## config.mk

```make
export PLATFORM = ihp-sg13g2
export DESIGN_NAME = urv_trap_ctrl
export DESIGN_NICKNAME = d
export VERILOG_FILES = /design/src/rtl/urv_trap_ctrl.sv
export SDC_FILE = /design/constraint.sdc
export NUM_CORES = 1
export LEC_CHECK = 0
export ABC_AREA = 1
export BUFFER_PORTS_ARGS = -buffer_cell sg13g2_buf_2
export CAP_MARGIN = 15
export CORE_AREA = 25 25 112 200
export CTS_CLUSTER_DIAMETER = 50
export DETAILED_ROUTE_END_ITERATION = 8
export DIE_AREA = 0 0 137 225
export GPL_ROUTABILITY_DRIVEN = 1
export PLACE_DENSITY = 0.88
export SYNTH_ARGS = -nofsm -noshare
export SYNTH_HDL_FRONTEND = slang
export SYNTH_SLANG_ARGS = --single-unit
```

## constraint.sdc

```tcl
create_clock -name clk_i -period 1 [get_ports clk_i]
set_input_delay 0.15 -clock clk_i [delete_from_list [all_inputs] [get_ports clk_i]]
set_output_delay 0.15 -clock clk_i [all_outputs]
set_load 0.01 [all_outputs]
```

## src/rtl/urv_trap_ctrl.sv

```systemverilog
// urv_trap_ctrl: machine-mode trap controller for the uRV core.
// Holds MSTATUS/MIE/MIP/MEPC/MCAUSE and arbitrates exceptions, interrupts
// and MRET for the instruction in execute. It also drives the fetch redirect.
module urv_trap_ctrl #(
  parameter logic [31:0] TRAP_VECTOR = 32'h0000_0008
) (
  input  logic        clk_i,
  input  logic        rst_n_i,
  input  logic        x_valid_i,
  input  logic [31:0] x_pc_i,
  input  logic        x_is_csr_i,
  input  logic [11:0] x_csr_sel_i,
  input  logic [31:0] x_csr_write_value_i,
  input  logic        x_exception_i,
  input  logic [3:0]  x_exception_cause_i,
  input  logic        x_is_mret_i,
  input  logic        irq_ext_i,
  input  logic        irq_timer_i,
  output logic        x_redirect_o,
  output logic [31:0] x_redirect_pc_o,
  output logic [31:0] csr_mstatus_o,
  output logic [31:0] csr_mip_o,
  output logic [31:0] csr_mie_o,
  output logic [31:0] csr_mepc_o,
  output logic [31:0] csr_mcause_o
);

  localparam logic [11:0] CSR_MSTATUS = 12'h300;
  localparam logic [11:0] CSR_MIE     = 12'h304;
  localparam logic [11:0] CSR_MEPC    = 12'h341;
  localparam logic [11:0] CSR_MCAUSE  = 12'h342;

  localparam logic [0:0] ST_RUN   = 1'b0;
  localparam logic [0:0] ST_FLUSH = 1'b1;

  logic [0:0]  state;
  logic        mstatus_mie, mstatus_mpie;
  logic        mie_meie, mie_mtie;
  logic [1:0]  meip_sync;
  logic [29:0] mepc_q;
  logic        mcause_irq;
  logic [3:0]  mcause_code;

  logic        mip_meip, mip_mtip;
  logic        take_exc, take_ext, take_tmr, take_mret, take_trap;
  logic        trap_irq;
  logic [3:0]  trap_code;
  logic        csr_we;
  logic [31:0] wv;

  assign mip_meip = meip_sync[1];
  assign mip_mtip = irq_timer_i;
  assign wv       = x_csr_write_value_i;

  // Event arbitration: exception > external irq > timer irq > MRET, only in RUN.
  always_comb begin
    take_exc  = 1'b0;
    take_ext  = 1'b0;
    take_tmr  = 1'b0;
    take_mret = 1'b0;
    if (x_valid_i && state == ST_RUN) begin
      if (x_exception_i)                             take_exc  = 1'b1;
      else if (mstatus_mie && mie_meie && mip_meip)  take_ext  = 1'b1;
      else if (mstatus_mie && mie_mtie && mip_mtip)  take_tmr  = 1'b1;
      else if (x_is_mret_i)                          take_mret = 1'b1;
    end
  end

  assign take_trap = take_exc | take_ext | take_tmr;
  assign trap_irq  = take_ext | take_tmr;

  // Cause code of whichever trap won arbitration.
  always_comb begin
    trap_code = 4'd0;
    if (take_exc)      trap_code = x_exception_cause_i;
    else if (take_ext) trap_code = 4'd11;
    else if (take_tmr) trap_code = 4'd7;
  end

  // Redirect target; zero when idle so the bus is deterministic.
  always_comb begin
    x_redirect_o    = take_trap | take_mret;
    x_redirect_pc_o = 32'h0;
    if (take_trap)      x_redirect_pc_o = TRAP_VECTOR;
    else if (take_mret) x_redirect_pc_o = {mepc_q, 2'b00};
  end

  // A taken trap/MRET swallows the CSR write of the same instruction.
  assign csr_we = x_valid_i && x_is_csr_i && !x_redirect_o;

  // Two-flop synchroniser for the asynchronous external interrupt.
  always_ff @(posedge clk_i or negedge rst_n_i) begin
    if (!rst_n_i) meip_sync <= 2'b00;
    else          meip_sync <= {meip_sync[0], irq_ext_i};
  end

  // One dead cycle after every redirect so the stale instruction cannot re-trap.
  always_ff @(posedge clk_i or negedge rst_n_i) begin
    if (!rst_n_i)          state <= ST_RUN;
    else if (x_redirect_o) state <= ST_FLUSH;
    else                   state <= ST_RUN;
  end

  // Architectural CSR state: trap/MRET side effects or software writes.
  always_ff @(posedge clk_i or negedge rst_n_i) begin
    if (!rst_n_i) begin
      mstatus_mie  <= 1'b0;
      mstatus_mpie <= 1'b0;
      mie_meie     <= 1'b0;
      mie_mtie     <= 1'b0;
      mepc_q       <= 30'h0;
      mcause_irq   <= 1'b0;
      mcause_code  <= 4'h0;
    end else if (take_trap) begin
      mepc_q       <= x_pc_i[31:2];
      mcause_irq   <= trap_irq;
      mcause_code  <= trap_code;
      mstatus_mpie <= mstatus_mie;
      mstatus_mie  <= 1'b0;
    end else if (take_mret) begin
      mstatus_mie  <= mstatus_mpie;
      mstatus_mpie <= 1'b1;
    end else if (csr_we) begin
      case (x_csr_sel_i)
        CSR_MSTATUS: begin
          mstatus_mie  <= wv[3];
          mstatus_mpie <= wv[7];
        end
        CSR_MIE: begin
          mie_meie <= wv[11];
          mie_mtie <= wv[7];
        end
        CSR_MEPC:   mepc_q <= wv[31:2];
        CSR_MCAUSE: begin
          mcause_irq  <= wv[31];
          mcause_code <= wv[3:0];
        end
        default: ;
      endcase
    end
  end

  assign csr_mstatus_o = {24'h0, mstatus_mpie, 3'b000, mstatus_mie, 3'b000};
  assign csr_mie_o     = {20'h0, mie_meie, 3'b000, mie_mtie, 7'h00};
  assign csr_mip_o     = {20'h0, mip_meip, 3'b000, mip_mtip, 7'h00};
  assign csr_mepc_o    = {mepc_q, 2'b00};
  assign csr_mcause_o  = {mcause_irq, 27'h0, mcause_code};

endmodule

```

== After elaboration in Yosys (flattened, before gate mapping) ==
Cells that the tools add are included.
Cells by class
  bitwise operators: 7
  multiplexer cells: 40
  reductions and logical operators: 17
  equal/unequal tests: 5
Operator list (number)
  $mux 30: 4
  $mux 32: 2
  $eq 12x10->1 const B: 4
  $mux 1: 27
  $mux 4: 6
  $logic_and 1x1->1: 7
  $reduce_and 3->1: 2
  $reduce_bool 2->1: 3
  $reduce_bool 3->1: 2
  $or 1x1->1: 4
  $reduce_and 4->1: 1
  $mux 3: 1
  $not 1->1: 3
  $ne 2x1->1 const B: 1
  $reduce_and 2->1: 1
  $logic_not 1->1: 1
Word-level totals
  output and inout port bits: 193
  register bits: 42

== Longest topological paths before layout ==
Gate-level depths: netlist of run 1.
  word-level depth: 13
  depth in mapped cells: 11

== Worst setup path before layout of run 1 ==
No wires, ideal clock.
  path kind: flip-flop to flip-flop
  from: register mstatus_mie
  to: register mepc_q[0]
  setup slack: -0.076 ns
  required time: 0.882 ns
  library setup time: 0.118 ns
  period minus slack after synthesis: 1.076 ns
  cell stages (with the launch flop): 10
  data arrival time: 0.958 ns
  path buffers: 3
  path through: dfrbpq_1 -> nand3_1 -> a21oi_1 -> nor2_1 -> buf_4 -> buf_4 -> buf_2 -> o21ai_1 -> nand2_1 -> nand2_1
Between the ends
  cells in the longest elaborated chain, start to end: 12
Ends and longest elaborated chain
  start, declared: line 37  | logic mstatus_mie, mstatus_mpie;
  start signal, assigned: line 121  | mstatus_mie <= mstatus_mpie;
  start signal, assigned: line 126  | mstatus_mie <= wv[3];
  $logic_and 1x1->1, on equally long branches (2 in series): line 63, 64
  $mux 1, on equally long branches: line 63, 64
  $mux 1, on equally long branches: line 62, 63
  $mux 1, on equally long branches: line 61, 62
  $or 1x1->1 / $mux 1 (equally long branches): line 69, 61
  $or 1x1->1: line 69  | assign take_trap = take_exc | take_ext | take_tmr;
  $or 1x1->1: line 82  | x_redirect_o = take_trap | take_mret;
  $logic_not 1->1: line 89  | assign csr_we = x_valid_i && x_is_csr_i && !x_redirect_o;
  $logic_and 1x1->1: line 89
  $reduce_bool 2->1 (no line)
  $reduce_and 3->1 (no line)
  end signal, assigned: line 115  | mepc_q <= x_pc_i[31:2];
  end signal, assigned: line 133  | CSR_MEPC: mepc_q <= wv[31:2];
  end, declared: line 40  | logic [29:0] mepc_q;
Parallel ways exist; a longest one is shown, timed or not.
A chain may end at the register's enable or synchronous reset.

== Worst setup path after layout of run 1 ==
  from: register state
  to: register mepc_q[13]
Between the ends
  cells in the longest elaborated chain, start to end: 10
Ends and longest elaborated chain
  start, declared: line 36  | logic [0:0] state;
  start signal, assigned: line 99  | if (!rst_n_i) state <= ST_RUN;
  start signal, assigned: line 100  | else if (x_redirect_o) state <= ST_FLUSH;
  start signal, assigned: line 101  | else state <= ST_RUN;
  $not 1->1 *: line 61  | if (x_valid_i && state == ST_RUN) begin
  $logic_and 1x1->1 *: line 61
  $mux 1: line 61
  $or 1x1->1 (2 in series): line 69
  $or 1x1->1: line 82
  $logic_not 1->1: line 89
  $logic_and 1x1->1: line 89
  $reduce_bool 2->1 (no line)
  $reduce_and 3->1 (no line)
Mark *: on every way between the ends. The rest lies on a longest branch, timed or not.

==> impl_results.md, run 1 <==
- Run status: complete, but fails checks
- Violations in the final reports: negative setup slack
- Iteration-0 DRC count of the detailed router: slightly above 200
- Number of antenna violations at the first check in global routing: 0
- Yosys warning total: 1
- Maximum buffer depth of the clock tree: 2
- Count of endpoints failing hold in the final timing report: 0
- Leak pwr: 439 nW
- Metal2 Use GR: 0.199
- Sink count of the clock tree: 42
- Total vias in the final route: ~3500
- Number of slew-limit violations in the final report: 0
- GR Metal4 Demand/Resource: 0.00320
- Number of unique standard cell types used by synthesis: 18
- Vias per std cell: between 4 and 5
- GRT Metal3 Usage: 0.148
- Type of origin of the critical path: register
- Final antenna-violating net count: 0
- Placed wire-length estimate: between 15 and 20 mm
- Total grt overflow: 0
- Netlist area before placement: roughly 5500 um2
- Most numerous cell in the Yosys netlist: buf_1
- Average wire per standard cell: around 28 um
- Worst R2R Path Depth: 13
- Number of max-fanout violations in the final report: 0
- Starting utilization of the core area: 0.376
- Startpoint of the most critical hold path: irq_ext_i
- Post-route minimum period: approximately 1400 ps
- Launch instance of the worst register-to-register path: state
- Largest net degree at the start of global routing: 9
- Area Overhead vs Synth: 63.3%
- Standard cell core area: between 10000 and 15000 um2
- Number of top-level design ports: 281
- Simple-Gate Fraction of Synth Area: 0.314
- # port buffers: around 160
- Cts hold-fix bufs: 0
- Area enclosed by the die boundary: slightly above 30000 um2
- Most frequent cells after synthesis: buf_1, nand2_1, nand3_1
- Clock tree from TritonCTS: built
- Xor and xnor area share after synthesis: 0
- Total routed wirelength: around 21 mm
- Worst hold-check path type: in2reg
- Synthesized instance count: 490
- Clock latency at the later pin of the worst-skew pair: 170 ps
- Endpoint with the worst hold slack: meip_sync[0]
- Tapcell Cnt: 0
- Number of DRC violations after detailed routing: 0
- Most utilized layer in the global route result: Metal2
- Clock Skews: 3.84 ps
- Critical-path cell list: inv_2 > nand3_1 > buf_1 > a21oi_2 > nor2_2 > buf_2 > nand4_1 > buf_4 > nand2_2 > buf_8 > buf_1 > nand2_1 > nand2_1
- Post-synth top area share: 0.373
- Worst Path Max Fanout: 7
- Primary FF master, synth: dfrbpq_1
- Worst hold path depth: 1
- Cell types occupying the most area after synthesis: dfrbpq_1, buf_1, nand2_1
- Power per Cell Area: just under 600 nW/um2
- Compound-gate portion of the synthesized area: 0.0687
- Unrepaired setup endpoints after global routing: true
- FF-to-FF setup slack: -410 ps
- Crit Reg-Reg Endpoint: mepc_q[13]
- Final setup viols: 71
- Number of buffers and inverters on the critical path: 6
- N_diodes: 0
- Cell with the biggest individual delay on the critical path: dfrbpq_1
- Max transition margin: 0.913
- Post-route fraction of the period consumed by the critical path: 1.41
- Number of H-tree levels: 3
- Combinational family with the most area after synthesis: simple AND/OR/NAND/NOR gates
- Peak Freq: ~0.71 GHz
- Slowest cell delay on critical path: about 170 ps
- Share of cell area taken by muxes after synthesis: 0
- Share of the core filled with cells: 0.614
- Kind of capture point of the worst setup path: register
- Post-synthesis sequential element count: 42
- Placer's final routability congestion estimate: around 0.63
- Worst VDD drop: roughly 6.5 mV
- Category of the critical setup timing path: reg2reg
- Per-instance average area after synthesis: 11.3 um2
- Number of buffers created by CTS: 9
- Global-route wire length before repair: 28.6 mm
- Crit-path leading delay family: buffers and inverters
- Vertical die dimension: between 200 and 250 um
- Transition time at the pin with the least slew margin: ~220 ps
- Via count of the first global-routing pass: between 3000 and 4000
- Clock edge transition at the registers on the reported setup and hold paths: around 30 ps
- Minimum hold slack: about 65 ps
- Horiz. Die Dim: about 140 um
- Clock tree root buffer cell: buf_8
- Fraction of layout cells with a size suffix above 1: 0.414
- Minimum setup slack in the final design: -405 ps
- Critical path data required time: roughly 1100 ps
- Arrival time of data at the critical path endpoint: 1460 ps
- Number of search-and-repair iterations in the first detailed-routing pass: 4
- Cell type with the largest total area after synthesis: dfrbpq_1
- Global-route usage over all layers: 0.0862
- # rows: between 40 and 50
- NumNets Final: 832
- Post-synthesis sequential area ratio: 0.373
- Max cap viols: 0
per-stage QoR:
step                std cells  power [mW]  TNS, ps  instance area [um2]  worst slack, ps
global placement          700        3.89   -11600                 7590             -273
global route              748        5.57   -29400                 9020             -494
detailed placement        700        3.91   -14210                 7590             -279
floorplan                 610        3.40    -1270                 6440            -37.5
CTS                       742        5.18   -15760                 8580             -278
finish                    748        5.35   -23410                 9020             -405
flip-flops by register name, indices dropped and copies added, names as in the netlist:
register	count
mstatus_mie	1
mcause_code	4
mie_meie	1
mcause_irq	1
mepc_q	30
mstatus_mpie	1
meip_sync	2
state	1
mie_mtie	1
worst max-delay path by stage:
stage,start,endpoint,slack (ps),depth (start not counted)
floorplan,state,mepc_q[9],-40,10
global placement,irq_timer_i,mcause_code[2],-270,10
detailed placement,irq_timer_i,mstatus_mpie,-280,10
CTS,mstatus_mie,x_redirect_pc_o[4],-280,10
global route,state,mepc_q[6],-490,12
finish,state,mepc_q[13],-410,13
kinds of logic after synthesis:
group	count (synthesis)
DFF	42
AOI/OAI and AO/OA	41
and+or+nand+nor	215
buffers and inverters	191
other	1
area by class of cell:
type                            instances  area (um2)
Tie cell                              121         878
Fill cell                             746        5680
Inverter                               42         265
Timing Repair Buffer                  272        3150
Sequential cell                        42        2060
Multi-Input combinational cell        256        2420
Clock inverter                          6        32.7
Clock buffer                            9         212
placed cells by master, fill, tap and decap left out:
cell,netlist,layout
a21o_1,2,2
a21oi_1,5,3
a21oi_2,0,2
buf_1,137,62
buf_16,0,11
buf_2,10,166
buf_4,2,9
buf_8,0,33
dfrbpq_1,42,41
dfrbpq_2,0,1
inv_1,41,42
inv_2,1,3
inv_4,0,1
inv_8,0,2
nand2_1,112,50
nand2_2,2,64
nand2b_1,6,6
nand3_1,44,44
nand4_1,4,4
nor2_1,13,9
nor2_2,0,4
nor2b_1,30,17
nor2b_2,0,13
nor3_1,4,3
nor3_2,0,1
o21ai_1,34,34
tielo,1,121
worst reg2reg max path: stages, from the launching register on:
cell	delay, ps
dfrbpq_1	170
inv_2	40
nand3_1	150
buf_1	130
a21oi_2	100
nor2_2	80
buf_2	90
nand4_1	40
buf_4	120
nand2_2	60
buf_8	110
buf_1	80
nand2_1	50
nand2_1	60
metal layers:
metal,vias to the layer above,part of all wire,wire length [um]
Metal1,1825,-,-
Metal2,1592,0.48,10000
Metal3,114,0.49,10200
Metal4,0,0.034,715
Metal5,-,0,0
report_power, final:
group | internal [mW] | switching, mW | total (mW)
registers | 2.63 | 0.148 | 2.78
clock network | 0.679 | 0.457 | 1.14
logic | 0.730 | 0.700 | 1.43
total | 4.04 | 1.31 | 5.35
what timing repair did:
item | CTS | global route
gates cloned | 0 | 0
endpoints found under the setup margin | 71 | 71
setup buffers | 30 | 12
pin swaps | 15 | 10
endpoints found under the hold margin | 0 | 0
resized for setup | 78 | 73
Power figures use the tool's default switching activity.
==> run 2: changes to the inputs <==
- SKIP_LAST_GASP: not set -> 1
==> impl_results.md, run 2 (synthesized netlist as in run 1, its figures left out) <==
- Standard cell core area: approximately 15000 um2
- Multi-input gate area in the final layout: between 2000 and 2500 um2
- # port buffers: about 160
- Number of max-fanout violations in the final report: 0
- Power per Cell Area: roughly 590 nW/um2
- Placer's final routability congestion estimate: between 0.6 and 0.7
- Cts hold-fix bufs: 0
- Total vias in the final route: around 3500
- Global-route usage over all layers: 0.0859
- Kind of capture point of the worst setup path: register
- Final total negative setup slack: -21360 ps
- Vias per std cell: 4.62
- Crit-path leading delay family: buffers and inverters
- Area taken by flip-flops and latches: approximately 2000 um2
- Horiz. Die Dim: around 140 um
- Worst Path Max Fanout: 8
- Unrepaired setup endpoints after global routing: true
- Final setup viols: between 70 and 80
- Iteration-0 DRC count of the detailed router: around 240
- Clock tree from TritonCTS: built
- Worst VDD drop: 6.76 mV
- Critical-path cell list: inv_2 > nand3_1 > buf_1 > a21oi_2 > nor2_2 > buf_2 > nand4_1 > buf_4 > buf_16 > buf_8 > nand3_1 > nand2_2
- Startpoint of the most critical hold path: irq_ext_i
- Top register by number of flip-flops: mepc_q
- Violations in the final reports: negative setup slack
- Clock tree root buffer cell: buf_8
- Transition time at the pin with the least slew margin: 220 ps
- Area Overhead vs Synth: 62.0%
- Placed wire-length estimate: 16.9 mm
- Leading cell types in the layout, fill and taps excluded: buf_2, tielo, buf_1, nand2_2, nand2_1
- Post-placement cell count: 700
- Max transition margin: 0.912
- Number of standard cells in the layout, taps in and fillers out: 748
- Fraction of layout cells with a size suffix above 1: 0.413
- Number of H-tree levels: 3
- Category of the critical setup timing path: reg2reg
- Cell with the biggest individual delay on the critical path: dfrbpq_1
- Clock edge transition at the registers on the reported setup and hold paths: ~30 ps
- Average wire per standard cell: approximately 28 um
- Post-layout total power: about 5.3 mW
- Number of search-and-repair iterations in the first detailed-routing pass: 4
- Number of antenna violations at the first check in global routing: 0
- Minimum setup slack in the final design: -357 ps
- Number of buffers and inverters on the critical path: 6
- Share of the core filled with cells: 0.609
- Vertical die dimension: 225 um
- NumNets Final: about 830
- Final cell area excluding filler cells: just under 9000 um2
- Area enclosed by the die boundary: a little over 30000 um2
- Number of DRC violations after detailed routing: 0
- Slowest cell delay on critical path: around 170 ps
- Layout filler cell count: between 700 and 800
- Peak Freq: 0.737 GHz
- Post-route fraction of the period consumed by the critical path: 1.36
- Number of top-level design ports: 281
- Clock latency at the later pin of the worst-skew pair: roughly 170 ps
- Total grt overflow: 0
- Cell repeated most along the worst path: nand3_1
- Tapcell Cnt: 0
- Run status: complete, but fails checks
- # rows: 45
- Number of buffers created by CTS: 9
- Worst hold-check path type: in2reg
- Final antenna-violating net count: 0
- Most frequent standard cell in the layout excluding fill and tap cells: buf_2
- Starting utilization of the core area: 0.376
- Leak pwr: between 400 and 500 nW
- Number of slew-limit violations in the final report: 0
- Worst Setup Slack post-DPL: -279 ps
- Count of endpoints failing hold in the final timing report: 0
- Maximum buffer depth of the clock tree: 2
- Area post-placement: 7590 um2
- Total routed wirelength: 20.7 mm
- Clock Skews: roughly 2.7 ps
- Global-route wire length before repair: 28.4 mm
- Arrival time of data at the critical path endpoint: 1410 ps
- Type of origin of the critical path: register
- N_diodes: 0
- Number of flip-flops under the largest register name: 30
- Sink count of the clock tree: 42
- Largest registers: mepc_q (30), mcause_code (4), meip_sync (2)
- Via count of the first global-routing pass: between 3000 and 4000
- Max cap viols: 0
- Critical path data required time: 1050 ps
- Minimum hold slack: between 60 and 70 ps
- Largest net degree at the start of global routing: 9
- Post-route minimum period: roughly 1400 ps
- Launch instance of the worst register-to-register path: state
- Launch point of the critical path: state
## run 2: cell count changes in the layout (fill, tap and decap cells not counted), moves of 2 or more
cell,change
inv_8,-2
buf_8,-3
buf_2,+4
nor2b_2,+3
nor2b_1,-3
nand2_1,+4
nand2_2,-4
## run 2: path summary, 6_finish.rpt
| kind | endpoint | cells after the start | slack, ps |
|---|---|---|---|
| min in group asynchronous | mepc_q[25] | 1 | 240 |
| setup / recovery | mepc_q[12] | 12 | -360 |
| hold / removal | meip_sync[0] | 1 | 70 |
| setup reg to reg | mepc_q[12] | 12 | -360 |
| max in group asynchronous | mcause_code[0] | 2 | 470 |
| hold reg to reg | meip_sync[1] | 0 | 200 |
## run 2: report_power, final
group / internal, mW / switching (mW)
registers: 2.63 / 0.147
logic: 0.721 / 0.691
clock network: 0.679 / 0.455
## run 2: layout make-up
cell class,instances,share of cell area
flip-flops and latches,42,0.230
tie cells,121,0.0981
repair buffers,272,0.348
clock inverters,6,0.00365
clock buffers,9,0.0237
multi-input cells,256,0.269
inverters,42,0.0276
## run 2: routing by layer
layer / GRT usage / wire length (um) / vias up / share of wire
Metal1: - / - / 1822 / -
Metal2: 0.200 / 9730 / 1530 / 0.47
Metal3: 0.148 / 10200 / 102 / 0.49
Metal4: 0.00160 / 816 / 0 / 0.039
Metal5: 0 / 0 / - / 0
## run 2: timing repair
action	4_1_cts	5_1_grt
pin swaps	15	13
resized for setup	67	73
setup endpoints to repair	71	71
hold endpoints to repair	0	0
setup buffers	30	10
